This design was run with a modified .lib file in place of the original IHP SG13G2 PDK's. Gate delays, capacitances and power were changed (see the excerpt below), so these are not the results of the original IHP SG13G2. The PDK's .lef, .gds and wire RC files are unchanged.

===== config.mk =====
export PLATFORM = ihp-sg13g2
export DESIGN_NAME = match_collector
export DESIGN_NICKNAME = d
export VERILOG_FILES = /design/src/rtl/string_match_pkg.sv /design/src/rtl/match_fifo.sv /design/src/rtl/match_collector.sv
export SDC_FILE = /design/constraint.sdc
export NUM_CORES = 1
export LEC_CHECK = 0
export BUFFER_PORTS_ARGS = -buffer_cell sg13g2_buf_4
export CAP_MARGIN = 20
export CORE_MARGIN = 20
export CORE_UTILIZATION = 64
export CTS_CLUSTER_DIAMETER = 150
export CTS_CLUSTER_SIZE = 8
export DETAILED_ROUTE_END_ITERATION = 10
export LIB_FILES = /design/modified/sg13g2_stdcell_typ_1p20V_25C.lib
export PLACE_DENSITY = 0.87
export SYNTH_ARGS = -nofsm -noshare
export SYNTH_HDL_FRONTEND = slang
export SYNTH_SLANG_ARGS = --single-unit

===== constraint.sdc =====
create_clock -name clk -period 3.1 [get_ports clk]
set_clock_uncertainty 0.05 [all_clocks]
set_input_delay 0.31 -clock clk [delete_from_list [all_inputs] [get_ports clk]]
set_output_delay 0.31 -clock clk [all_outputs]
set_load 0.02 [all_outputs]

===== src/rtl/string_match_pkg.sv =====
// Shared definitions for the string-matching datapath: collector FSM states,
// default array geometry and the PE ALU opcode encodings.
package string_match_pkg;

  localparam int NUM_PE_DEF = 8;
  localparam int POS_W_DEF  = 16;

  typedef enum logic [1:0] {
    ST_IDLE  = 2'd0,
    ST_RUN   = 2'd1,
    ST_DRAIN = 2'd2
  } coll_state_e;

  // Per-PE compare operation selected by the controller.
  typedef enum logic [2:0] {
    ALU_NOP  = 3'd0,
    ALU_EQ   = 3'd1,
    ALU_NE   = 3'd2,
    ALU_WILD = 3'd3,
    ALU_LT   = 3'd4,
    ALU_GT   = 3'd5
  } ALU_op_e;

endpackage


===== src/rtl/match_fifo.sv =====
// Synchronous position FIFO with flush; a push into a full FIFO succeeds only
// when a pop happens in the same cycle.
module match_fifo #(
  parameter int WIDTH = 16,
  parameter int DEPTH = 4
) (
  input  logic             clk_i,
  input  logic             rst_ni,
  input  logic             flush_i,
  input  logic             push_i,
  input  logic             pop_i,
  input  logic [WIDTH-1:0] data_i,
  output logic [WIDTH-1:0] data_o,
  output logic             full_o,
  output logic             empty_o
);

  localparam int AW = $clog2(DEPTH);

  logic [AW:0]      wr_q, wr_d;
  logic [AW:0]      rd_q, rd_d;
  logic [WIDTH-1:0] mem_q [DEPTH];
  logic             do_push;
  logic             do_pop;

  assign empty_o = (wr_q == rd_q);
  assign full_o  = (wr_q[AW] != rd_q[AW]) && (wr_q[AW-1:0] == rd_q[AW-1:0]);
  assign do_pop  = pop_i && !empty_o;
  assign do_push = push_i && (!full_o || do_pop);
  assign data_o  = mem_q[rd_q[AW-1:0]];

  always_comb begin
    wr_d = wr_q;
    rd_d = rd_q;
    if (flush_i) begin
      wr_d = '0;
      rd_d = '0;
    end else begin
      if (do_push) wr_d = wr_q + 1'b1;
      if (do_pop)  rd_d = rd_q + 1'b1;
    end
  end

  always_ff @(posedge clk_i or negedge rst_ni) begin
    if (!rst_ni) begin
      wr_q <= '0;
      rd_q <= '0;
    end else begin
      wr_q <= wr_d;
      rd_q <= rd_d;
    end
  end

  // Storage carries data only, so it is left out of reset.
  always_ff @(posedge clk_i) begin
    if (do_push && !flush_i) mem_q[wr_q[AW-1:0]] <= data_i;
  end

endmodule


===== src/rtl/match_collector.sv =====
// Collects full-window matches from the PE array and queues their start
// positions. Optional match counter: define MATCH_COLLECTOR_COUNT_EN.
module match_collector
  import string_match_pkg::*;
#(
  parameter int NUM_PE     = NUM_PE_DEF,
  parameter int POS_W      = POS_W_DEF,
  parameter int FIFO_DEPTH = 4
) (
  input  logic                        clk,
  input  logic                        reset,
  input  logic                        start,
  input  logic [$clog2(NUM_PE+1)-1:0] pat_len,
  input  logic                        in_valid,
  input  logic                        in_last,
  input  logic [NUM_PE-1:0]           pe_match,
  output logic                        match_valid,
  input  logic                        match_ready,
  output logic [POS_W-1:0]            match_pos,
  output logic [POS_W-1:0]            match_count,
  output logic                        overflow,
  output logic                        busy,
  output logic                        done
);

  localparam int                LEN_W   = $clog2(NUM_PE+1);
  localparam logic [LEN_W-1:0]  MAX_LEN = LEN_W'(NUM_PE);

  coll_state_e      state_q, state_d;
  logic [LEN_W-1:0] plen_q, plen_d;
  logic [POS_W-1:0] pos_q, pos_d;
  logic             ovf_q, ovf_d;

  logic [NUM_PE-1:0] len_mask;
  logic [POS_W-1:0]  plen_ext;
  logic [POS_W-1:0]  start_pos;
  logic              accept;
  logic              window_all;
  logic              hit;
  logic              pop;
  logic              drop;
  logic              fifo_full;
  logic              fifo_empty;
  logic [POS_W-1:0]  fifo_head;

  assign accept = (state_q == ST_RUN) && in_valid && !start;

  always_comb begin
    len_mask = '0;
    for (int k = 0; k < NUM_PE; k++) begin
      len_mask[k] = (LEN_W'(k) < plen_q);
    end
  end

  // Bits beyond the pattern length are forced true before the AND-reduce.
  assign window_all = &(pe_match | ~len_mask);
  assign plen_ext   = POS_W'(plen_q);
  assign start_pos  = pos_q - plen_ext + POS_W'(1);
  assign hit        = accept && (plen_q != '0) && window_all &&
                      (pos_q >= plen_ext - POS_W'(1));

  assign pop  = match_valid && match_ready;
  assign drop = hit && fifo_full && !pop;

  match_fifo #(
    .WIDTH (POS_W),
    .DEPTH (FIFO_DEPTH)
  ) u_fifo (
    .clk_i   (clk),
    .rst_ni  (reset),
    .flush_i (start),
    .push_i  (hit),
    .pop_i   (pop),
    .data_i  (start_pos),
    .data_o  (fifo_head),
    .full_o  (fifo_full),
    .empty_o (fifo_empty)
  );

  assign match_valid = !fifo_empty;
  assign match_pos   = fifo_empty ? '0 : fifo_head;
  assign overflow    = ovf_q;
  assign busy        = (state_q != ST_IDLE);

  always_comb begin
    state_d = state_q;
    done    = 1'b0;
    unique case (state_q)
      ST_IDLE: ;
      ST_RUN: begin
        if (accept && in_last) state_d = ST_DRAIN;
      end
      ST_DRAIN: begin
        if (fifo_empty) begin
          state_d = ST_IDLE;
          done    = 1'b1;
        end
      end
      default: state_d = ST_IDLE;
    endcase
    if (start) begin
      state_d = ST_RUN;
      done    = 1'b0;
    end
  end

  always_comb begin
    plen_d = plen_q;
    pos_d  = pos_q;
    ovf_d  = ovf_q;
    if (start) begin
      plen_d = (pat_len > MAX_LEN) ? MAX_LEN : pat_len;
      pos_d  = '0;
      ovf_d  = 1'b0;
    end else begin
      if (accept) pos_d = pos_q + POS_W'(1);
      if (drop)   ovf_d = 1'b1;
    end
  end

  always_ff @(posedge clk or negedge reset) begin
    if (!reset) begin
      state_q <= ST_IDLE;
      plen_q  <= '0;
      pos_q   <= '0;
      ovf_q   <= 1'b0;
    end else begin
      state_q <= state_d;
      plen_q  <= plen_d;
      pos_q   <= pos_d;
      ovf_q   <= ovf_d;
    end
  end

`ifdef MATCH_COLLECTOR_COUNT_EN
  logic [POS_W-1:0] count_q, count_d;

  // Counts every hit, including ones dropped on a full FIFO; saturates.
  always_comb begin
    count_d = count_q;
    if (start)                        count_d = '0;
    else if (hit && (count_q != '1)) count_d = count_q + POS_W'(1);
  end

  always_ff @(posedge clk or negedge reset) begin
    if (!reset) count_q <= '0;
    else        count_q <= count_d;
  end

  assign match_count = count_q;
`else
  assign match_count = '0;
`endif

endmodule

===== ihp-sg13g2_excerpts/config.mk =====
# Some lines of ihp-sg13g2/config.mk
# A value set with ?= is a default, which the design's own settings replace.
export DONT_USE_CELLS += \
sg13g2_lgcp_1 \
sg13g2_sighold \
sg13g2_slgcp_1 \
sg13g2_dfrbp_2
export CORE_MARGIN ?= 17.5
export PLACE_DENSITY ?= 0.65
export MIN_ROUTING_LAYER    ?= Metal2
export MAX_ROUTING_LAYER    ?= Metal5

===== ihp-sg13g2_excerpts/tech.lef =====
# Some lines of ihp-sg13g2/lef/sg13g2_tech.lef
LAYER Metal2
  TYPE ROUTING ;
  DIRECTION VERTICAL ;
  PITCH 0.48 ;
  WIDTH 0.20 ;
END Metal2
LAYER Metal3
  TYPE ROUTING ;
  DIRECTION HORIZONTAL ;
  PITCH 0.42 ;
  WIDTH 0.20 ;
END Metal3
LAYER Metal4
  TYPE ROUTING ;
  DIRECTION VERTICAL ;
  PITCH 0.48 ;
  WIDTH 0.20 ;
END Metal4
LAYER Metal5
  TYPE ROUTING ;
  DIRECTION HORIZONTAL ;
  PITCH 0.42 ;
  WIDTH 0.20 ;
END Metal5
# Some lines of ihp-sg13g2/lef/sg13g2_stdcell.lef
SITE CoreSite
  CLASS CORE ;
  SIZE 0.48 BY 3.78 ;
END CoreSite

===== ihp-sg13g2_excerpts/setRC.tcl =====
# Some lines of ihp-sg13g2/setRC.tcl
# Resistance in kohm and capacitance in pF, per um of wire. Final timing uses extracted values instead.
set_layer_rc -layer Metal2 -resistance 2.53519E-03 -capacitance 1.69121E-04
set_layer_rc -layer Metal3 -resistance 1.54329E-03 -capacitance 1.82832E-04
set_layer_rc -layer Metal4 -resistance 6.31424E-04 -capacitance 1.66454E-04
set_layer_rc -layer Metal5 -resistance 6.84051E-04 -capacitance 8.57431E-05
set_wire_rc -signal -resistance 2.07259E-03 -capacitance 1.73072E-04
set_wire_rc -clock -resistance 2.48603E-03 -capacitance 1.44812E-04

===== ihp-sg13g2_excerpts/modified/cells.lib =====
/* modified .lib (not the original values) */
/* An excerpt, not the whole library; the values are the modified ones that the flow read. It holds,
   for a selection of cell families, the type with the most total area after synthesis of run 1.
   Some cells of the worst setup path after synthesis of run 1 are included. Some of that path's
   arcs have their delay table, with only the index points near the path's slews and loads. Of an
   arc's conditions, only those that set its delay on the path are kept. Further tables are
   examples, with their first few index points only. Other cells, attributes and tables are omitted.
   */
/* /design/modified/sg13g2_stdcell_typ_1p20V_25C.lib (modified) */
library (sg13g2_stdcell_typ_1p20V_25C) {
  delay_model : table_lookup;
  capacitive_load_unit (1,pf);
  leakage_power_unit : "1pW";
  time_unit : "1ns";
  voltage_unit : "1V";
  nom_voltage : 1.2;
  power_lut_template (POWER_7x7ds1) {
    variable_1 : input_transition_time;
    variable_2 : total_output_net_capacitance;
  }
  lu_table_template (TIMING_DELAY_7x7ds1) {
    variable_1 : input_net_transition;
    variable_2 : total_output_net_capacitance;
  }
  power_lut_template (passive_POWER_7x1ds1) {
    variable_1 : input_transition_time;
  }
  cell (sg13g2_a221oi_1) {
    area : 14.5152;
    cell_leakage_power : 194.163;
    pin (Y) {
      direction : "output";
      function : "!((A1*A2)+(B1*B2)+C1)";
      max_capacitance : 0.3;
      timing () {
        related_pin : "A1";
        timing_sense : negative_unate;
        timing_type : combinational;
        cell_rise (TIMING_DELAY_7x7ds1) {
          index_1 ("0.0186, 0.0966");
          index_2 ("0.001, 0.0234, 0.039");
          values ( \
            "0.0736851, 0.212071, 0.306995", \
            "0.0932445, 0.233082, 0.328242" \
          );
        }
      }
    }
    pin (A1) {
      direction : "input";
      capacitance : 0.00264023;
    }
    pin (A2) {
      direction : "input";
      capacitance : 0.0026722;
    }
    pin (B1) {
      direction : "input";
      capacitance : 0.00260283;
    }
    pin (B2) {
      direction : "input";
      capacitance : 0.00268833;
    }
    pin (C1) {
      direction : "input";
      capacitance : 0.00254175;
    }
  }
  cell (sg13g2_and2_1) {
    area : 9.072;
    cell_leakage_power : 149.995;
    pin (X) {
      direction : "output";
      function : "(A*B)";
      max_capacitance : 0.3;
      timing () {
        related_pin : "A";
        timing_sense : positive_unate;
        timing_type : combinational;
        cell_rise (TIMING_DELAY_7x7ds1) {
          index_1 ("0.0186, 0.0966, 0.174");
          index_2 ("0.001, 0.0234, 0.039");
          values ( \
            "0.053038, 0.108066, 0.143028", \
            "0.0787898, 0.134596, 0.169498", \
            "0.0956888, 0.152156, 0.187238" \
          );
        }
      }
    }
    pin (A) {
      direction : "input";
      capacitance : 0.00264426;
    }
    pin (B) {
      direction : "input";
      capacitance : 0.00263756;
    }
  }
  cell (sg13g2_buf_1) {
    area : 7.2576;
    cell_leakage_power : 133.484;
    pin (X) {
      direction : "output";
      function : "A";
      max_capacitance : 0.3;
    }
    pin (A) {
      direction : "input";
      capacitance : 0.00224076;
    }
  }
  cell (sg13g2_buf_8) {
    area : 23.5872;
    pin (X) {
      direction : "output";
      function : "A";
      max_capacitance : 2.4;
      timing () {
        related_pin : "A";
        timing_sense : positive_unate;
        timing_type : combinational;
        cell_rise (TIMING_DELAY_7x7ds1) {
          index_1 ("0.174, 0.3294");
          index_2 ("0.001, 0.1872, 0.312");
          values ( \
            "0.154942, 0.254475, 0.311623", \
            "0.201536, 0.306916, 0.363601" \
          );
        }
      }
    }
    pin (A) {
      direction : "input";
      capacitance : 0.00848012;
    }
  }
  cell (sg13g2_dfrbpq_1) {
    area : 48.9888;
    cell_leakage_power : 801.51;
    pin (Q) {
      direction : "output";
      function : "IQ";
      max_capacitance : 0.3;
      timing () {
        related_pin : "CLK";
        timing_sense : non_unate;
        timing_type : rising_edge;
        cell_rise (TIMING_DELAY_7x7ds1) {
          index_1 ("0.0186, 0.0966");
          index_2 ("0.001, 0.0234");
          values ( \
            "0.135991, 0.192754", \
            "0.168678, 0.225941" \
          );
        }
      }
    }
    pin (CLK) {
      direction : "input";
      capacitance : 0.00274198;
      internal_power () {
        rise_power (passive_POWER_7x1ds1) {
          index_1 ("0.0186, 0.0966, 0.174");
          values ( \
            "0.0151341, 0.0146049, 0.0146411" \
          );
        }
      }
    }
    pin (D) {
      direction : "input";
      capacitance : 0.00140542;
    }
    pin (RESET_B) {
      direction : "input";
      capacitance : 0.00503579;
    }
    ff (IQ,IQN) {
      clear : "RESET_B'";
      clocked_on : "CLK";
      next_state : "D";
    }
  }
  cell (sg13g2_inv_1) {
    area : 5.4432;
    cell_leakage_power : 128.527;
    pin (Y) {
      direction : "output";
      function : "!(A)";
      max_capacitance : 0.3;
      timing () {
        related_pin : "A";
        timing_sense : negative_unate;
        timing_type : combinational;
        cell_rise (TIMING_DELAY_7x7ds1) {
          index_1 ("0.0186, 0.0966");
          index_2 ("0.001, 0.0234");
          values ( \
            "0.0263228, 0.108668", \
            "0.0509868, 0.163045" \
          );
        }
      }
    }
    pin (A) {
      direction : "input";
      capacitance : 0.00266673;
    }
  }
  cell (sg13g2_mux2_1) {
    area : 18.144;
    cell_leakage_power : 566.58;
    pin (X) {
      direction : "output";
      function : "(!S*A0)+(S*A1)";
      max_capacitance : 0.3;
      timing () {
        related_pin : "S";
        timing_sense : negative_unate;
        timing_type : combinational;
        when : "(A0 * !A1)";
        cell_fall (TIMING_DELAY_7x7ds1) {
          index_1 ("0.0186, 0.0966, 0.174");
          index_2 ("0.001, 0.0234");
          values ( \
            "0.102569, 0.151466", \
            "0.127274, 0.176118", \
            "0.143017, 0.191773" \
          );
        }
      }
      internal_power () {
        related_pin : "S";
        rise_power (POWER_7x7ds1) {
          index_1 ("0.0186, 0.0966, 0.174");
          index_2 ("0.001, 0.0234");
          values ( \
            "0.0126167, 0.0131457", \
            "0.0124897, 0.012992", \
            "0.0124464, 0.0128502" \
          );
        }
      }
    }
    pin (A0) {
      direction : "input";
      capacitance : 0.00269713;
    }
    pin (A1) {
      direction : "input";
      capacitance : 0.00279807;
    }
    pin (S) {
      direction : "input";
      capacitance : 0.0048988;
    }
  }
  cell (sg13g2_nand2_1) {
    area : 7.2576;
    cell_leakage_power : 159.241;
    pin (Y) {
      direction : "output";
      function : "!(A*B)";
      max_capacitance : 0.3;
    }
    pin (A) {
      direction : "input";
      capacitance : 0.00265506;
    }
    pin (B) {
      direction : "input";
      capacitance : 0.00273987;
    }
  }
  cell (sg13g2_nand3_1) {
    area : 9.072;
    pin (Y) {
      direction : "output";
      function : "!(A*B*C)";
      max_capacitance : 0.3;
      timing () {
        related_pin : "B";
        timing_sense : negative_unate;
        timing_type : combinational;
        cell_fall (TIMING_DELAY_7x7ds1) {
          index_1 ("0.0186, 0.0966");
          index_2 ("0.001, 0.0234, 0.039");
          values ( \
            "0.0447844, 0.15846, 0.236581", \
            "0.0666128, 0.187375, 0.265889" \
          );
        }
      }
    }
    pin (A) {
      direction : "input";
      capacitance : 0.00264939;
    }
    pin (B) {
      direction : "input";
      capacitance : 0.00276873;
    }
    pin (C) {
      direction : "input";
      capacitance : 0.00274084;
    }
  }
  cell (sg13g2_nand4_1) {
    area : 10.8864;
    pin (Y) {
      direction : "output";
      function : "!(A*B*C*D)";
      max_capacitance : 0.3;
      timing () {
        related_pin : "D";
        timing_sense : negative_unate;
        timing_type : combinational;
        cell_fall (TIMING_DELAY_7x7ds1) {
          index_1 ("0.0186, 0.0966");
          index_2 ("0.001, 0.0234");
          values ( \
            "0.0696833, 0.219148", \
            "0.091387, 0.243587" \
          );
        }
      }
    }
    pin (A) {
      direction : "input";
      capacitance : 0.00264135;
    }
    pin (B) {
      direction : "input";
      capacitance : 0.00276951;
    }
    pin (C) {
      direction : "input";
      capacitance : 0.00278674;
    }
    pin (D) {
      direction : "input";
      capacitance : 0.00275939;
    }
  }
  cell (sg13g2_nor2_1) {
    area : 7.2576;
    cell_leakage_power : 126.873;
    pin (Y) {
      direction : "output";
      function : "!(A+B)";
      max_capacitance : 0.3;
    }
    pin (A) {
      direction : "input";
      capacitance : 0.00346638;
    }
    pin (B) {
      direction : "input";
      capacitance : 0.00332773;
    }
  }
  cell (sg13g2_nor2b_2) {
    area : 12.7008;
    pin (Y) {
      direction : "output";
      function : "!(A+!B_N)";
      max_capacitance : 0.6;
      timing () {
        related_pin : "A";
        timing_sense : negative_unate;
        timing_type : combinational;
        cell_rise (TIMING_DELAY_7x7ds1) {
          index_1 ("0.0186, 0.0966, 0.174");
          index_2 ("0.001, 0.0468");
          values ( \
            "0.0264208, 0.143549", \
            "0.0441226, 0.173929", \
            "0.0530648, 0.202807" \
          );
        }
      }
    }
    pin (A) {
      direction : "input";
      capacitance : 0.00646568;
    }
    pin (B_N) {
      direction : "input";
      capacitance : 0.00305574;
    }
  }
  cell (sg13g2_nor3_2) {
    area : 16.3296;
    pin (Y) {
      direction : "output";
      function : "!(A+B+C)";
      max_capacitance : 0.6;
      timing () {
        related_pin : "C";
        timing_sense : negative_unate;
        timing_type : combinational;
        cell_rise (TIMING_DELAY_7x7ds1) {
          index_1 ("0.0186, 0.0966");
          index_2 ("0.001, 0.0468");
          values ( \
            "0.0398162, 0.218032", \
            "0.0597936, 0.243242" \
          );
        }
      }
    }
    pin (A) {
      direction : "input";
      capacitance : 0.00656605;
    }
    pin (B) {
      direction : "input";
      capacitance : 0.00655705;
    }
    pin (C) {
      direction : "input";
      capacitance : 0.00635191;
    }
  }
  cell (sg13g2_o21ai_1) {
    area : 9.072;
    cell_leakage_power : 201.358;
    pin (Y) {
      direction : "output";
      function : "!((A1+A2)*B1)";
      max_capacitance : 0.3;
      timing () {
        related_pin : "A1";
        timing_sense : negative_unate;
        timing_type : combinational;
        cell_rise (TIMING_DELAY_7x7ds1) {
          index_1 ("0.0186, 0.0966, 0.174");
          index_2 ("0.001, 0.0234");
          values ( \
            "0.0561469, 0.187847", \
            "0.0800926, 0.215067", \
            "0.0956626, 0.238363" \
          );
        }
      }
    }
    pin (A1) {
      direction : "input";
      capacitance : 0.00407958;
    }
    pin (A2) {
      direction : "input";
      capacitance : 0.00404213;
    }
    pin (B1) {
      direction : "input";
      capacitance : 0.00388365;
    }
  }
  cell (sg13g2_or2_1) {
    area : 9.072;
    cell_leakage_power : 151.661;
    pin (X) {
      direction : "output";
      function : "(A+B)";
      max_capacitance : 0.3;
      timing () {
        related_pin : "A";
        timing_sense : positive_unate;
        timing_type : combinational;
        cell_rise (TIMING_DELAY_7x7ds1) {
          index_1 ("0.0186, 0.0966");
          index_2 ("0.001, 0.0234");
          values ( \
            "0.054112, 0.117447", \
            "0.0897892, 0.153627" \
          );
        }
      }
    }
    pin (A) {
      direction : "input";
      capacitance : 0.00283906;
    }
    pin (B) {
      direction : "input";
      capacitance : 0.00264169;
    }
  }
  cell (sg13g2_tiehi) {
    area : 7.2576;
    cell_leakage_power : 134.713;
    pin (L_HI) {
      direction : "output";
      function : "1";
    }
  }
  cell (sg13g2_xnor2_1) {
    area : 14.5152;
    cell_leakage_power : 315.523;
    pin (Y) {
      direction : "output";
      function : "!(A^B)";
      max_capacitance : 0.3;
      timing () {
        related_pin : "A";
        timing_sense : non_unate;
        timing_type : combinational;
        cell_rise (TIMING_DELAY_7x7ds1) {
          index_1 ("0.0186, 0.0966");
          index_2 ("0.001, 0.0234");
          values ( \
            "0.042429, 0.145404", \
            "0.0639115, 0.170495" \
          );
        }
      }
      internal_power () {
        related_pin : "B";
        rise_power (POWER_7x7ds1) {
          index_1 ("0.0186, 0.0966");
          index_2 ("0.001, 0.0234, 0.039");
          values ( \
            "0.0100229, 0.00998122, 0.00975382", \
            "0.00959801, 0.00979665, 0.00974838" \
          );
        }
      }
    }
    pin (A) {
      direction : "input";
      capacitance : 0.00466609;
    }
    pin (B) {
      direction : "input";
      capacitance : 0.0042233;
    }
  }
}

The following results are with the modified .lib, not the original.
# Yosys cells after proc, flatten, opt, wreduce, memory -nomap -nowiden
# Memory sizes are Yosys's and may differ from the RTL's.
# Cells that the tools add are included.
# word_totals
ff_bits,29
ramBits,64
in_bits,18
out_inout_bits,36
elab_cells,79
memories,1
# mem_list
name,depth,word_bits,read_ports,rd_clocked_by_memory_dff,wr,line,rtl
u_fifo.mem_q,4,16,1,0,1,match_fifo.sv:22,logic [WIDTH-1:0] mem_q [DEPTH];
# op_classes
n_addsub,6
n_lt_le_gt_ge,10
n_eq_ne,8
n_mux,19
n_bitwise,2
reduce_logical,27
# ops
op,count
16-bit 2-to-1 mux,3
16-bit by 1-bit adder with 16-bit output (second input constant),2
16-bit >= comparator,1
3-bit by 4-bit < comparator with 1-bit output (first input constant),4
16-bit by 4-bit subtractor with 16-bit output,1
1-bit logical AND,13
3-bit 2-to-1 mux,4
2-bit nonzero test,5
1-bit by 4-bit < comparator with 1-bit output (first input constant),2
2-bit by 4-bit < comparator with 1-bit output (first input constant),2
8-bit NOT,1
8-bit OR,1
8-bit AND reduction,1
1-bit 2-to-1 mux,7
3-bit by 1-bit adder with 3-bit output (second input constant),2
2-bit 2-to-1 mux,3
2-bit one-hot mux with 3 select lines,1
4-bit by 1-bit subtractor with 5-bit output (second input constant),1
4-bit > comparator (second input constant),1
1-bit zero test,4
4-bit 2-to-1 mux,1
4-bit nonzero test,1
3-bit equality test,1
3-bit by 2-bit != test with 1-bit output (second input constant),1
other kinds (9),9

# Logic depth before layout (Yosys ltp)
# Gate-level depths: netlist of run 1.
# logic_depth
depth_word,10
depth_mapped,10
ltp_nobuf,7

# Modules after synthesis
# Synthesis of run 1 repeated with hierarchy kept, for this count alone.
# hier_totals
cells_unflattened,513
area_unflattened_um2,9975.2
# by_module_without_submodules
mod,instances,cells_each,area_each_um2,seq_area_each_um2
match_fifo,1,202,5804.3,3429.2
match_collector,1,311,4170.9,1126.7

# Worst setup path before layout of run 1
# OpenSTA, ideal clock, no wires.
# synth_path
path_type,in2reg
from,in in_valid
to,mem u_fifo.mem_q[2][14]
setup_time_ps,104
arrival_ps,1423
t_required_ps,2946
setup_slack_ps,1524
path_stages,10
n_path_buf,3
cell_sequence,nand3b_1 > buf_4 > nor3_1 > nand4_1 > nor2b_2 > nand3_1 > buf_4 > nor3_2 > buf_8 > mux2_1
# synth_via
elab_chain_cells,9
# synth_rtl
item,line,rtl
"start, declared",match_collector.sv:14,"input logic in_valid,"
1-bit logical AND (2 in a row),match_collector.sv:46,assign accept = (state_q == ST_RUN) && in_valid && !start;
1-bit logical AND (3 in a row),match_collector.sv:59,assign hit = accept && (plen_q != '0) && window_all &&
1-bit logical AND,match_fifo.sv:29,assign do_push = push_i && (!full_o || do_pop);
1-bit logical AND,match_fifo.sv:56,if (do_push && !flush_i) mem_q[wr_q[AW-1:0]] <= data_i;
1-bit 2-to-1 mux,match_fifo.sv:56,
1-bit 2-to-1 mux (not written as such),match_fifo.sv:56,
"end, declared",match_fifo.sv:22,
# Every way passes these cells.

# Worst setup path after layout of run 1
# layout_path
from,reg u_fifo.rd_q[0]
to,out match_pos[11]
# layout_via
elab_chain_cells,2
elab_cells_between_ends,3
cone_classes,eq/ne: 1; mux: 1; memory: 1
# layout_rtl
item,line,rtl
"start, declared",match_fifo.sv:21,"logic [AW:0] rd_q, rd_d;"
"start signal, assigned",match_fifo.sv:50,rd_q <= rd_d;
memory 4 x 16 bit / 3-bit equality test (equally long branches),--,
16-bit 2-to-1 mux (*),match_collector.sv:81,assign match_pos = fifo_empty ? '0 : fifo_head;
"end, declared",match_collector.sv:19,"output logic [POS_W-1:0] match_pos,"
# Mark *: on every way between the ends. The rest lies on a longest branch, timed or not.

# Cells and area after synthesis of run 1, for the excerpt's cell types
# synth_cell_usage
cell,count,total_area_um2
dfrbpq_1,93,4556.0
mux2_1,69,1251.9
xnor2_1,24,348.4
nor2_1,41,297.6
buf_1,31,225.0
and2_1,24,217.7
nand2_1,21,152.4
nand4_1,13,141.5
nand3_1,15,136.1
buf_8,5,117.9
o21ai_1,12,108.9
a221oi_1,7,101.6
inv_1,15,81.6
nor3_2,3,49.0
or2_1,5,45.4
nor2b_2,1,12.7
tiehi,1,7.3
types not in the excerpt (22),123,1873.9
total,503,9724.8

# Cell delays on the worst setup path before layout of run 1
# OpenSTA, ideal clock, no wires.
# synth_launch
path_type,in2reg
port_arrival_ns,0.3100
# synth_path_arcs
cell,arc,edge_in_out,in_slew_ns,fanout,load_cap_pF,arc_delay_ns,out_arrival_ns
nand3b_1,B->Y,rise->fall,0.0000,1,0.0035,0.0549,0.3649
buf_4,A->X,fall->fall,0.0495,4,0.0142,0.1133,0.4782
nor3_1,C->Y,fall->rise,0.0354,1,0.0029,0.0664,0.5446
nand4_1,D->Y,rise->fall,0.0682,1,0.0063,0.1192,0.6638
nor2b_2,A->Y,fall->rise,0.0928,3,0.0084,0.0642,0.7280
nand3_1,B->Y,rise->fall,0.0562,1,0.0035,0.0684,0.7964
buf_4,A->X,fall->fall,0.0485,4,0.0203,0.1182,0.9147
nor3_2,C->Y,fall->rise,0.0411,7,0.0383,0.1919,1.1066
buf_8,A->X,rise->rise,0.2332,10,0.0494,0.1992,1.3057
mux2_1,S->X,rise->fall,0.0610,1,0.0014,0.1169,1.4226
# synth_capture
arrival_ns,1.4226
t_required_ns,2.9463
setup_slack_ns,1.5236

The following results are with the modified .lib, not the original.
==> results of run 1 <==
## stage by stage
stage               area [um2]  hold WS, ns  utilization  worst slack (ns)  instances
finish                   11000       0.0582        0.763             0.572        622
global route             11000       0.0234        0.763             0.441        622
CTS                      11000      0.00716        0.762             0.557        621
global placement         10500        0.201        0.726              1.11        594
floorplan                10300        0.193            -              1.52        581
detailed placement       10500        0.199        0.726              1.06        594
## critical path, cell delays in order, from the launching register on
cell      delay [ns]
dfrbpq_1        0.28
buf_1           0.49
buf_1           0.52
mux4_1          0.24
and2_1          0.07
buf_4           0.11
## final timing paths
| path | to | cells past startpoint |
|---|---|---|
| max | match_pos[11] | 5 |
| min | u_fifo.rd_q[2] | 4 |
| max reg2reg | u_fifo.mem_q[2][13] | 9 |
| min reg2reg | overflow | 2 |
| max in group asynchronous | overflow | 4 |
| min in group asynchronous | pos_q[15] | 2 |
## per-layer routing
layer | global-route usage | vias to the layer above
Metal4 | 0.00121 | 0
Metal1 | - | 1976
Metal2 | 0.223 | 1772
Metal5 | 0 | -
Metal3 | 0.130 | 109
## kinds of logic after synthesis
group	synth area share
XOR/XNOR	0.0672
multiplexers	0.191
buffers and inverters	0.0730
AND/OR/NAND/NOR	0.155
flip-flops	0.468
other	0.00149
AO/OA/AOI/OAI	0.0438
## registers in the layout, summed over array words and instances, names as in the netlist
signal and flops:
plen_q 4, pos_q 16, u_fifo.rd_q 3, u_fifo.wr_q 3, state_q 2, u_fifo.mem_q 64
overflow 1
## synthesized netlist by cell type, types with 5 or more instances
master,n,area (um2)
dfrbpq_1,93,4560
or2_1,5,45.4
a221oi_1,7,102
mux4_1,16,610
nand3_1,15,136
nor2b_1,8,72.6
nand2_1,21,152
o21ai_1,12,109
a22oi_1,9,97.6
xor2_1,21,305
inv_1,15,81.6
and2_1,24,218
a21oi_1,10,90.7
nand4_1,13,142
nand3b_1,5,63.5
buf_8,5,118
nor2_1,41,298
xnor2_1,24,348
buf_4,8,116
nor3_1,9,81.6
mux2_1,69,1250
buf_1,31,225
nand2b_1,5,45.4
buf_2,12,109
## layout by cell type (no fill, tap or decap), types with 3 or more instances in the layout
cell type      count
dfrbpq_1          93
mux2_1            69
tiehi             64
nor2_1            41
buf_4             38
buf_1             33
xnor2_1           24
and2_1            24
xor2_1            21
nand2_1           21
inv_1             18
mux4_1            16
tielo             16
buf_8             16
nand3_1           15
nand4_1           13
o21ai_1           12
a21oi_1           10
nor3_1             9
a22oi_1            9
nor2b_1            8
dlygate4sd3_1      8
a221oi_1           7
or2_1              5
nand2b_1           5
nand3b_1           5
nor4_1             3
or3_1              3
and3_1             3
nor3_2             3
## what timing repair did
item	4_1_cts	5_1_grt
setup buffers	0	0
hold endpoints to repair	7	2
hold buffers	7	1
## layout make-up
cell class | count | share of cell area
clock inverters | 3 | 0.00149
clock buffers | 17 | 0.0356
multi-input cells | 334 | 0.404
flip-flops and latches | 93 | 0.414
repair buffers | 78 | 0.0825
tie cells | 80 | 0.0528
inverters | 17 | 0.00875
## power breakdown
group	switching (mW)	internal, mW	total, mW
clock network	0.292	0.537	0.829
registers	0.0131	2.25	2.26
logic	0.107	0.107	0.214
total	0.412	2.89	3.31
==> impl_metrics.py, run 1 <==
metrics = {
    "outcome": {
        "outcome": "complete, but fails checks",
        "violations": "fanout limit",
    },
    "yosys": {
        "synth.distinct_cells": 39,
        "ys_seq_area_frac": 0.468,
        "flip_flop_cell_with_the_highest_count_after_synthesis": "dfrbpq_1",
        "synth-warning-count": 1,
        "synth_area_per_cell_um2": 19.3,
        "synth_area_mm2": 0.00973,
        "syn-instance-count": 503,
        "yosys_register_bits": 93,
    },
    "finish": {
        "finish.net_count": 639,
        "layout-drive-gt1-share": 0.101,
        "seq_area_mm2": 0.00456,
        "syn2layout_area_growth_pct": 13.0,
        "filler_cell_count": 589,
        "antenna_cells_inserted": 0,
        "combined_area_of_the_multi_input_logic_cells_mm2": 0.00445,
    },
    "grt": {
        "largest_net_degree_at_the_start_of_global_routing": 17,
        "grt_overflow": 0,
        "globalRouteTotalUtil": 0.0859,
        "grt_antenna_before_repair": 0,
        "grt_pass1_wl_um": 26200,
        "first_global_vias": 4047,
    },
    "critical_path": {
        "setup.worst_path.start": "u_fifo.rd_q[0]",
        "setup.reg_to_reg.worst_slack_ns": 1.11,
        "worst-path-max-fanout": 8,
        "required_ns": 2.74,
        "worst_setup_path_start_kind": "register",
        "r2r_start": "plen_q[1]",
        "setup.worst_path.class": "reg -> out",
        "crit_arrival_ns": 2.17,
        "critical_path_end_type": "primary output",
    },
    "routing": {
        "detail_route.iter0.violations": 281,
        "drt-vias-per-instance": 6.20,
        "ant_nets": 0,
        "highest-signal-layer": "Metal4",
        "wl_per_cell_um": 26.1,
        "wl_metal2_um": 8820,
        "drc": 0,
        "routed_wirelength_um": 16300,
        "metal4_length_um": 492,
        "routed-via-count": 3857,
        "wl_metal3_um": 6940,
        "detail_route.first_pass.iterations": 4,
    },
    "sta": {
        "post-route-min-period_ns": 2.53,
        "fanout_violations": 1,
        "timing_hold_violations_final": 0,
        "fin_crit_sh": 0.816,
        "rsz0062_at_grt": "false",
        "tightest_slew_ns": 0.520,
        "max_slew_margin": 0.793,
        "fin_setup_tns_ns": 0,
        "slew_violations": 0,
        "setup_violations": 0,
        "achievable-frequency_ghz": 0.396,
    },
    "floorplan": {
        "core.rowCount": 31,
        "die_area_mm2": 0.0267,
        "fp.coreArea_mm2": 0.0144,
        "die_height_um": 163,
        "io_pins": 54,
        "initial_utilization": 0.675,
        "nWellTaps": 0,
        "die_width_um": 163,
    },
    "hold_path": {
        "class_of_the_tightest_hold_or_removal_check": "in -> reg",
        "timing.hold.worst.start": "match_ready",
    },
    "clocking": {
        "cts_tree": "built",
        "clock_tree.root_cell": "buf_4",
        "cts_htree_levels": 4,
        "worst_setup_hold_path_clk_slew_ns": 0.05,
        "post_cts_resize_count": 0,
        "numCtsBuffers": 17,
        "worst_skew_pair.late_latency_ns": 0.46,
        "cts_buffer_depth": 2,
        "clock_sinks": 93,
    },
    "run": {
        "maxCapViolations": 0,
    },
    "power_and_ir_drop": {
        "power-per-cell-area_mw_per_mm2": 301,
        "power_leakage_nw": 570,
        "design_power_total_mw": 3.31,
        "irDropWorstVdd_mv": 6.56,
    },
    "place": {
        "place_hpwl_um": 12500,
        "routabilityCongestion": 0.545,
        "buffer_ports.inserted": 37,
    },
}
No activity file was read; power rests on OpenSTA's default activity.
==> run 2, diff against run 1 <==
CORE_UTILIZATION = 60   (was 64)
PLACE_DENSITY = 0.83   (was 0.87)
clock period = 2.7 ns   (was 3.1 ns; I/O delays follow)
The following results are with the modified .lib, not the original.
==> run 2 against run 1 <==
Net effect: first-iteration DRC count down 19%; count of clock-buffer cells in the layout unchanged; sequential share of layout area down 0.27 points; via count down 0.44%; final cell count up 0.80%; non-clock buffer count up 5; global-route usage down 0.51 points; critical path depth unchanged; power up 15%; sequential cell count unchanged; core utilization down 4.2 points; the flow still finishes with violations (fanout limit); worst setup slack worse by 0.0038 ns.
==> impl_metrics.py, run 2 (synthesized netlist as in run 1, its figures left out) <==
metrics = {
    "outcome": {
        "outcome": "complete, but fails checks",
        "violations": "fanout limit",
    },
    "routing": {
        "wl_per_cell_um": 26.3,
        "ant_nets": 0,
        "drc": 0,
        "routed-via-count": 3840,
        "routed_wirelength_um": 16500,
        "drt-vias-per-instance": 6.12,
        "detail_route.iter0.violations": 229,
        "detail_route.first_pass.iterations": 4,
    },
    "sta": {
        "fin_setup_tns_ns": 0,
        "achievable-frequency_ghz": 0.469,
        "fin_crit_sh": 0.790,
        "max_slew_margin": 0.773,
        "slew_violations": 0,
        "post-route-min-period_ns": 2.13,
        "rsz0062_at_grt": "false",
        "setup_violations": 0,
        "timing_hold_violations_final": 0,
        "fanout_violations": 1,
        "tightest_slew_ns": 0.570,
    },
    "critical_path": {
        "setup.worst_path.class": "reg -> out",
        "crit_slowest_cell": "buf_1",
        "required_ns": 2.38,
        "path_common_cell": "buf_1",
        "critical_path_end_type": "primary output",
        "timing.critical_path.slowest_cell_delay_ns": 0.43,
        "cp_top_family": "buffers and inverters",
        "crit_path_cell_trace": "buf_1, buf_1, mux4_1, and2_1, buf_4",
        "critical_path_buf_inv_count": 3,
        "worst-path-max-fanout": 6,
        "worst_setup_path_start_kind": "register",
        "crit_arrival_ns": 1.81,
    },
    "place": {
        "buffer_ports.inserted": 37,
        "number_of_placed_instances_with_taps_included": 595,
        "place_hpwl_um": 12800,
        "routabilityCongestion": 0.530,
    },
    "finish": {
        "final_common_cell": "dfrbpq_1",
        "flip_flop_count_of_the_largest_register_all_copies_and_words_added": 64,
        "antenna_cells_inserted": 0,
        "final_cell_count_no_fill": 627,
        "most-common-layout-cells": "dfrbpq_1, mux2_1, tiehi, nor2_1, buf_4",
        "finish.net_count": 644,
        "layout-drive-gt1-share": 0.100,
        "syn2layout_area_growth_pct": 13.8,
    },
    "power_and_ir_drop": {
        "power_leakage_nw": 703,
        "power-per-cell-area_mw_per_mm2": 343,
        "cell_internal_pwr_mw": 3.33,
        "power_frac_comb": 0.067,
        "seq_power_share": 0.685,
        "irDropWorstVdd_mv": 5.04,
        "p_sw_frac": 0.123,
        "p_switching_mw": 0.468,
        "clkPwrFrac": 0.248,
    },
    "run": {
        "maxCapViolations": 0,
    },
    "floorplan": {
        "die_height_um": 167,
        "io_pins": 54,
        "core.rowCount": 32,
        "die_width_um": 167,
        "die_area_mm2": 0.0280,
        "nWellTaps": 0,
        "initial_utilization": 0.634,
        "fp.coreArea_mm2": 0.0153,
    },
    "clocking": {
        "numCtsBuffers": 17,
        "cts_tree": "built",
        "postCtsSetupRepairBufs": 0,
        "cts_buffer_depth": 2,
        "cts_htree_levels": 4,
        "worst_skew_pair.late_latency_ns": 0.45,
        "clock_tree.root_cell": "buf_4",
        "worst_setup_hold_path_clk_slew_ns": 0.05,
        "clock_sinks": 93,
    },
    "grt": {
        "grt_overflow": 0,
        "grt_antenna_before_repair": 0,
        "largest_net_degree_at_the_start_of_global_routing": 17,
        "grt_util_metal3": 0.122,
        "gr-usage-metal4": 0.00144,
        "globalRouteTotalUtil": 0.0808,
        "grt_pass1_wl_um": 26200,
        "first_global_vias": 4025,
        "grt_use_metal2": 0.210,
        "globalRoute.busiestLayer": "Metal2",
    },
    "hold_path": {
        "class_of_the_tightest_hold_or_removal_check": "in -> reg",
    },
}
## run 2: cell count changes in the layout (fill, tap and decap cells not counted)
| cell | change |
|---|---|
| dlygate4sd3_1 | +4 |
| buf_1 | +1 |
## run 2: tightest hold or removal path, stage by stage
cell,delay (ns)
buf_4,0.10
inv_1,0.08
a22oi_1,0.06
inv_1,0.03
## run 2: final timing paths
| check | startpoint | end | slack, ns | cells past startpoint |
|---|---|---|---|---|
| max in group asynchronous | reset | pos_q[10] | 1.51 | 4 |
| hold reg to reg | overflow | overflow | 0.20 | 2 |
| setup / recovery | u_fifo.rd_q[0] | match_pos[13] | 0.57 | 5 |
| hold / removal | start | plen_q[0] | 0.09 | 4 |
| setup reg to reg | plen_q[2] | u_fifo.mem_q[0][7] | 0.74 | 9 |
| min in group asynchronous | reset | overflow | 0.47 | 2 |
## run 2: final cells by class
type / instances / area (um2)
clock inverter: 3 / 16.3
inverter: 17 / 96.2
sequential: 93 / 4560
clock buffer: 17 / 392
multi-input combinational: 334 / 4450
tie: 80 / 581
timing repair buffer: 83 / 980
fill: 630 / 4260
## run 2: power groups by stage
stage | Sequential, mW | Combinational [mW] | Clock, mW
floorplan | 2.63 | 0.200 | 0
global placement | 2.64 | 0.228 | 0
detailed placement | 2.64 | 0.233 | 0
CTS | 2.60 | 0.249 | 0.959
global route | 2.60 | 0.276 | 1.01
finish | 2.60 | 0.253 | 0.943
## run 2: per-layer routing
metal	routed length, um	vias to the layer above
Metal5	15	-
Metal4	663	4
Metal3	7080	121
Metal2	8740	1732
Metal1	-	1983
## run 2: repair_timing
action | 4_1_cts | 5_1_grt
hold buffers | 12 | 0
gates resized for setup | 0 | 0
endpoints found under the hold margin | 10 | 0
## run 2: metrics by stage
stage                     worst slack (ns)  hold slack [ns]  power, mW   util  area [um2]
final                                0.568           0.0907       3.80  0.722       11100
after global routing                 0.439           0.0756       3.88  0.722       11100
after CTS                            0.536           0.0641       3.81  0.722       11100
after detailed placement             0.752            0.195       2.87  0.683       10500
after global placement               0.816            0.200       2.86  0.683       10500
after floorplan                       1.16            0.193       2.83      -       10300
==> run 3, diff against run 2 <==
ABC_AREA = 1   (was not set)
CORE_UTILIZATION = 54   (was 60)
PLACE_DENSITY = 0.78   (was 0.83)
clock period = 1.95 ns   (was 2.7 ns; I/O delays follow)
The following results are with the modified .lib, not the original.
==> run 3 against run 2 <==
Net effect: the run still ends with fanout limit unresolved; global-route usage about the same; critical path depth up 6; synthesized cell count up 36%; power up 37%; critical path type is now reg -> reg.
==> impl_metrics.py, run 3 <==
metrics = {
    "yosys": {
        "yosys.cell_count.top_type": "a21oi_1",
        "netlist_top_cells_area": "dfrbpq_1, a21oi_1, nor2_1, inv_1, o21ai_1",
        "syn-instance-count": 683,
        "synth.distinct_cells": 31,
        "synth_area_per_cell_um2": 14.2,
        "synth-warning-count": 1,
        "ys_seq_area_frac": 0.469,
        "flip_flop_cell_with_the_highest_count_after_synthesis": "dfrbpq_1",
        "netlist.top_cell.by_area": "dfrbpq_1",
        "yosys_register_bits": 93,
        "post-synth-top-area-fraction": 0.469,
        "synth_commonest_cells": "a21oi_1, nor2_1, dfrbpq_1",
        "synth_area_mm2": 0.00972,
    },
    "critical_path": {
        "setup.reg_to_reg.worst_slack_ns": 0.14,
        "required_ns": 2.25,
        "r2r_start": "plen_q[2]",
        "crit_path_cell_trace": "inv_1, nand2_1, nand2_1, o21ai_1, nand2_1, a221oi_1, nand2_2, nor3_2, buf_1, nor2_1, a21oi_1",
        "setup.worst_path.class": "reg -> reg",
        "worst_setup_path_endpoint": "u_fifo.mem_q[3][9]",
        "critical_path_buf_inv_count": 2,
        "worst_setup_path_start_kind": "register",
        "reg2reg_depth": 11,
        "timing.critical_path.slowest_cell_delay_ns": 0.29,
        "cp_top_family": "simple AND/OR/NAND/NOR gates",
        "path_common_cell": "nand2_1",
        "setup.worst_path.start": "plen_q[2]",
        "critical_path_end_type": "register",
        "crit_arrival_ns": 2.11,
        "worst-path-stages": 11,
        "worst-path-max-fanout": 8,
        "crit_slowest_cell": "buf_1",
        "rr_endpoint": "u_fifo.mem_q[3][9]",
    },
    "floorplan": {
        "nWellTaps": 0,
        "fp.coreArea_mm2": 0.0172,
        "io_pins": 54,
        "initial_utilization": 0.565,
        "core.rowCount": 34,
        "die_height_um": 174,
        "die_width_um": 174,
        "die_area_mm2": 0.0303,
    },
    "sta": {
        "tightest_slew_ns": 0.311,
        "slew_violations": 0,
        "setup_violations": 0,
        "achievable-frequency_ghz": 0.552,
        "rsz0062_at_grt": "false",
        "fin_setup_tns_ns": 0,
        "fin_crit_sh": 0.928,
        "fanout_violations": 1,
        "max_slew_margin": 0.876,
        "timing_hold_violations_final": 0,
        "post-route-worst-setup-slack_ns": 0.140,
        "post-route-min-period_ns": 1.81,
    },
    "routing": {
        "routed-via-count": 4634,
        "ant_nets": 0,
        "detail_route.first_pass.iterations": 4,
        "wl_per_cell_um": 21.0,
        "routed_wirelength_um": 17500,
        "wl_metal3_um": 7140,
        "drt-vias-per-instance": 5.57,
        "metal4_length_um": 361,
        "wl_metal2_um": 9970,
        "drc": 0,
        "detail_route.iter0.violations": 245,
    },
    "grt": {
        "grt_pass1_wl_um": 29300,
        "grt_antenna_before_repair": 0,
        "largest_net_degree_at_the_start_of_global_routing": 17,
        "globalRouteTotalUtil": 0.0809,
        "grt_overflow": 0,
        "first_global_vias": 4802,
    },
    "place": {
        "number_of_placed_instances_with_taps_included": 798,
        "detailedPlace.worstSlack_ns": 0.202,
        "place_hpwl_um": 13900,
        "routabilityCongestion": 0.519,
        "buffer_ports.inserted": 37,
    },
    "clocking": {
        "cts_htree_levels": 4,
        "clock_sinks": 93,
        "worst_skew_pair.late_latency_ns": 0.45,
        "clock_tree.root_cell": "buf_4",
        "numCtsBuffers": 17,
        "cts_tree": "built",
        "worst_setup_hold_path_clk_slew_ns": 0.05,
        "cts_buffer_depth": 2,
    },
    "finish": {
        "final_common_cell": "a21oi_1",
        "layout-drive-gt1-share": 0.0889,
        "syn2layout_area_growth_pct": 15.4,
        "antenna_cells_inserted": 0,
        "most-common-layout-cells": "a21oi_1, nor2_1, dfrbpq_1, inv_1, tiehi",
        "flip_flop_count_of_the_largest_register_all_copies_and_words_added": 64,
        "final_cell_count_no_fill": 832,
        "finish.net_count": 849,
    },
    "power_and_ir_drop": {
        "power_leakage_nw": 883,
        "irDropWorstVdd_mv": 7.86,
        "power-per-cell-area_mw_per_mm2": 463,
    },
    "hold_path": {
        "class_of_the_tightest_hold_or_removal_check": "in -> reg",
    },
    "outcome": {
        "violations": "fanout limit",
        "outcome": "complete, but fails checks",
    },
    "run": {
        "maxCapViolations": 0,
    },
}
==> run 3: changes by cell type after synthesis, moves of 23 or more <==
cell      previous run  this run
a21oi_1             10       126
nor2_1              41       121
mux2_1              69         0
inv_1               15        83
o21ai_1             12        42
nand2b_1             5        28
==> run 3: logic make-up (layout without fill, tap and decap cells) <==
kind of cell,count (synthesis),count (layout),synth area share
and+or+nand+nor,251,251,0.210
xor gates and xnor gates,24,24,0.0358
other,2,80,0.00149
buffers and inverters,133,204,0.112
AOI/OAI and AO/OA,180,180,0.172
DFF,93,93,0.469
==> run 3: layer usage <==
metal   global-route usage  share of wire  vias to the layer above
Metal1                   -              -                     2487
Metal4                   0          0.021                        0
Metal2               0.217           0.57                     2057
Metal5                   0              0                        -
Metal3               0.118           0.41                       90
==> run 3: how the worst min path moves through the flow <==
| stage | startpoint | to | slack, ns | cells past startpoint |
|---|---|---|---|---|
| floorplan | u_fifo.rd_q[2] | u_fifo.rd_q[2] | 0.17 | 1 |
| global placement | u_fifo.mem_q[1][7] | u_fifo.mem_q[1][7] | 0.19 | 2 |
| detailed placement | u_fifo.mem_q[1][9] | u_fifo.mem_q[1][9] | 0.19 | 2 |
| CTS | pe_match[4] | overflow | 0.005 | 6 |
| global route | pe_match[4] | overflow | 0.004 | 6 |
| finish | pe_match[4] | overflow | 0.02 | 6 |
==> run 3: final cells by class <==
cell class	instances	area, um2
clock inverter	3	16.3
sequential	93	4560
fill	896	6000
timing repair buffer	100	1130
multi-input combinational	455	4070
clock buffer	17	392
inverter	84	470
tie	80	581
==> run 3: worst register-to-register path: cells and delay by family, from the launching register on <==
kind                   cells  stage delay, ns
AOI/OAI and AO/OA          3            0.33
buffers and inverters      2            0.41
DFF                        1            0.23
and+or+nand+nor            6            0.69
==> run 3: through the flow <==
stage / hold WS [ns] / power (mW) / utilization / instance area [um2]
final: 0.0223 / 5.19 / 0.652 / 11200
after global routing: 0.00388 / 5.32 / 0.652 / 11200
after CTS: 0.00514 / 5.21 / 0.651 / 11200
after detailed placement: 0.187 / 3.89 / 0.614 / 10600
after global placement: 0.185 / 3.89 / 0.614 / 10600
after floorplan: 0.172 / 3.82 / - / 10300
==> run 3: power by group <==
group / total (mW) / internal (mW) / switching, mW
clock: 1.32 / 0.852 / 0.472
combinational: 0.293 / 0.131 / 0.162
sequential: 3.58 / 3.56 / 0.0196
==> run 3: repair_timing <==
item,in CTS,in global routing
hold buffers,14,0
resized for setup,0,7
endpoints found under the setup margin,0,17
hold endpoints to repair,15,0
setup buffers,0,0
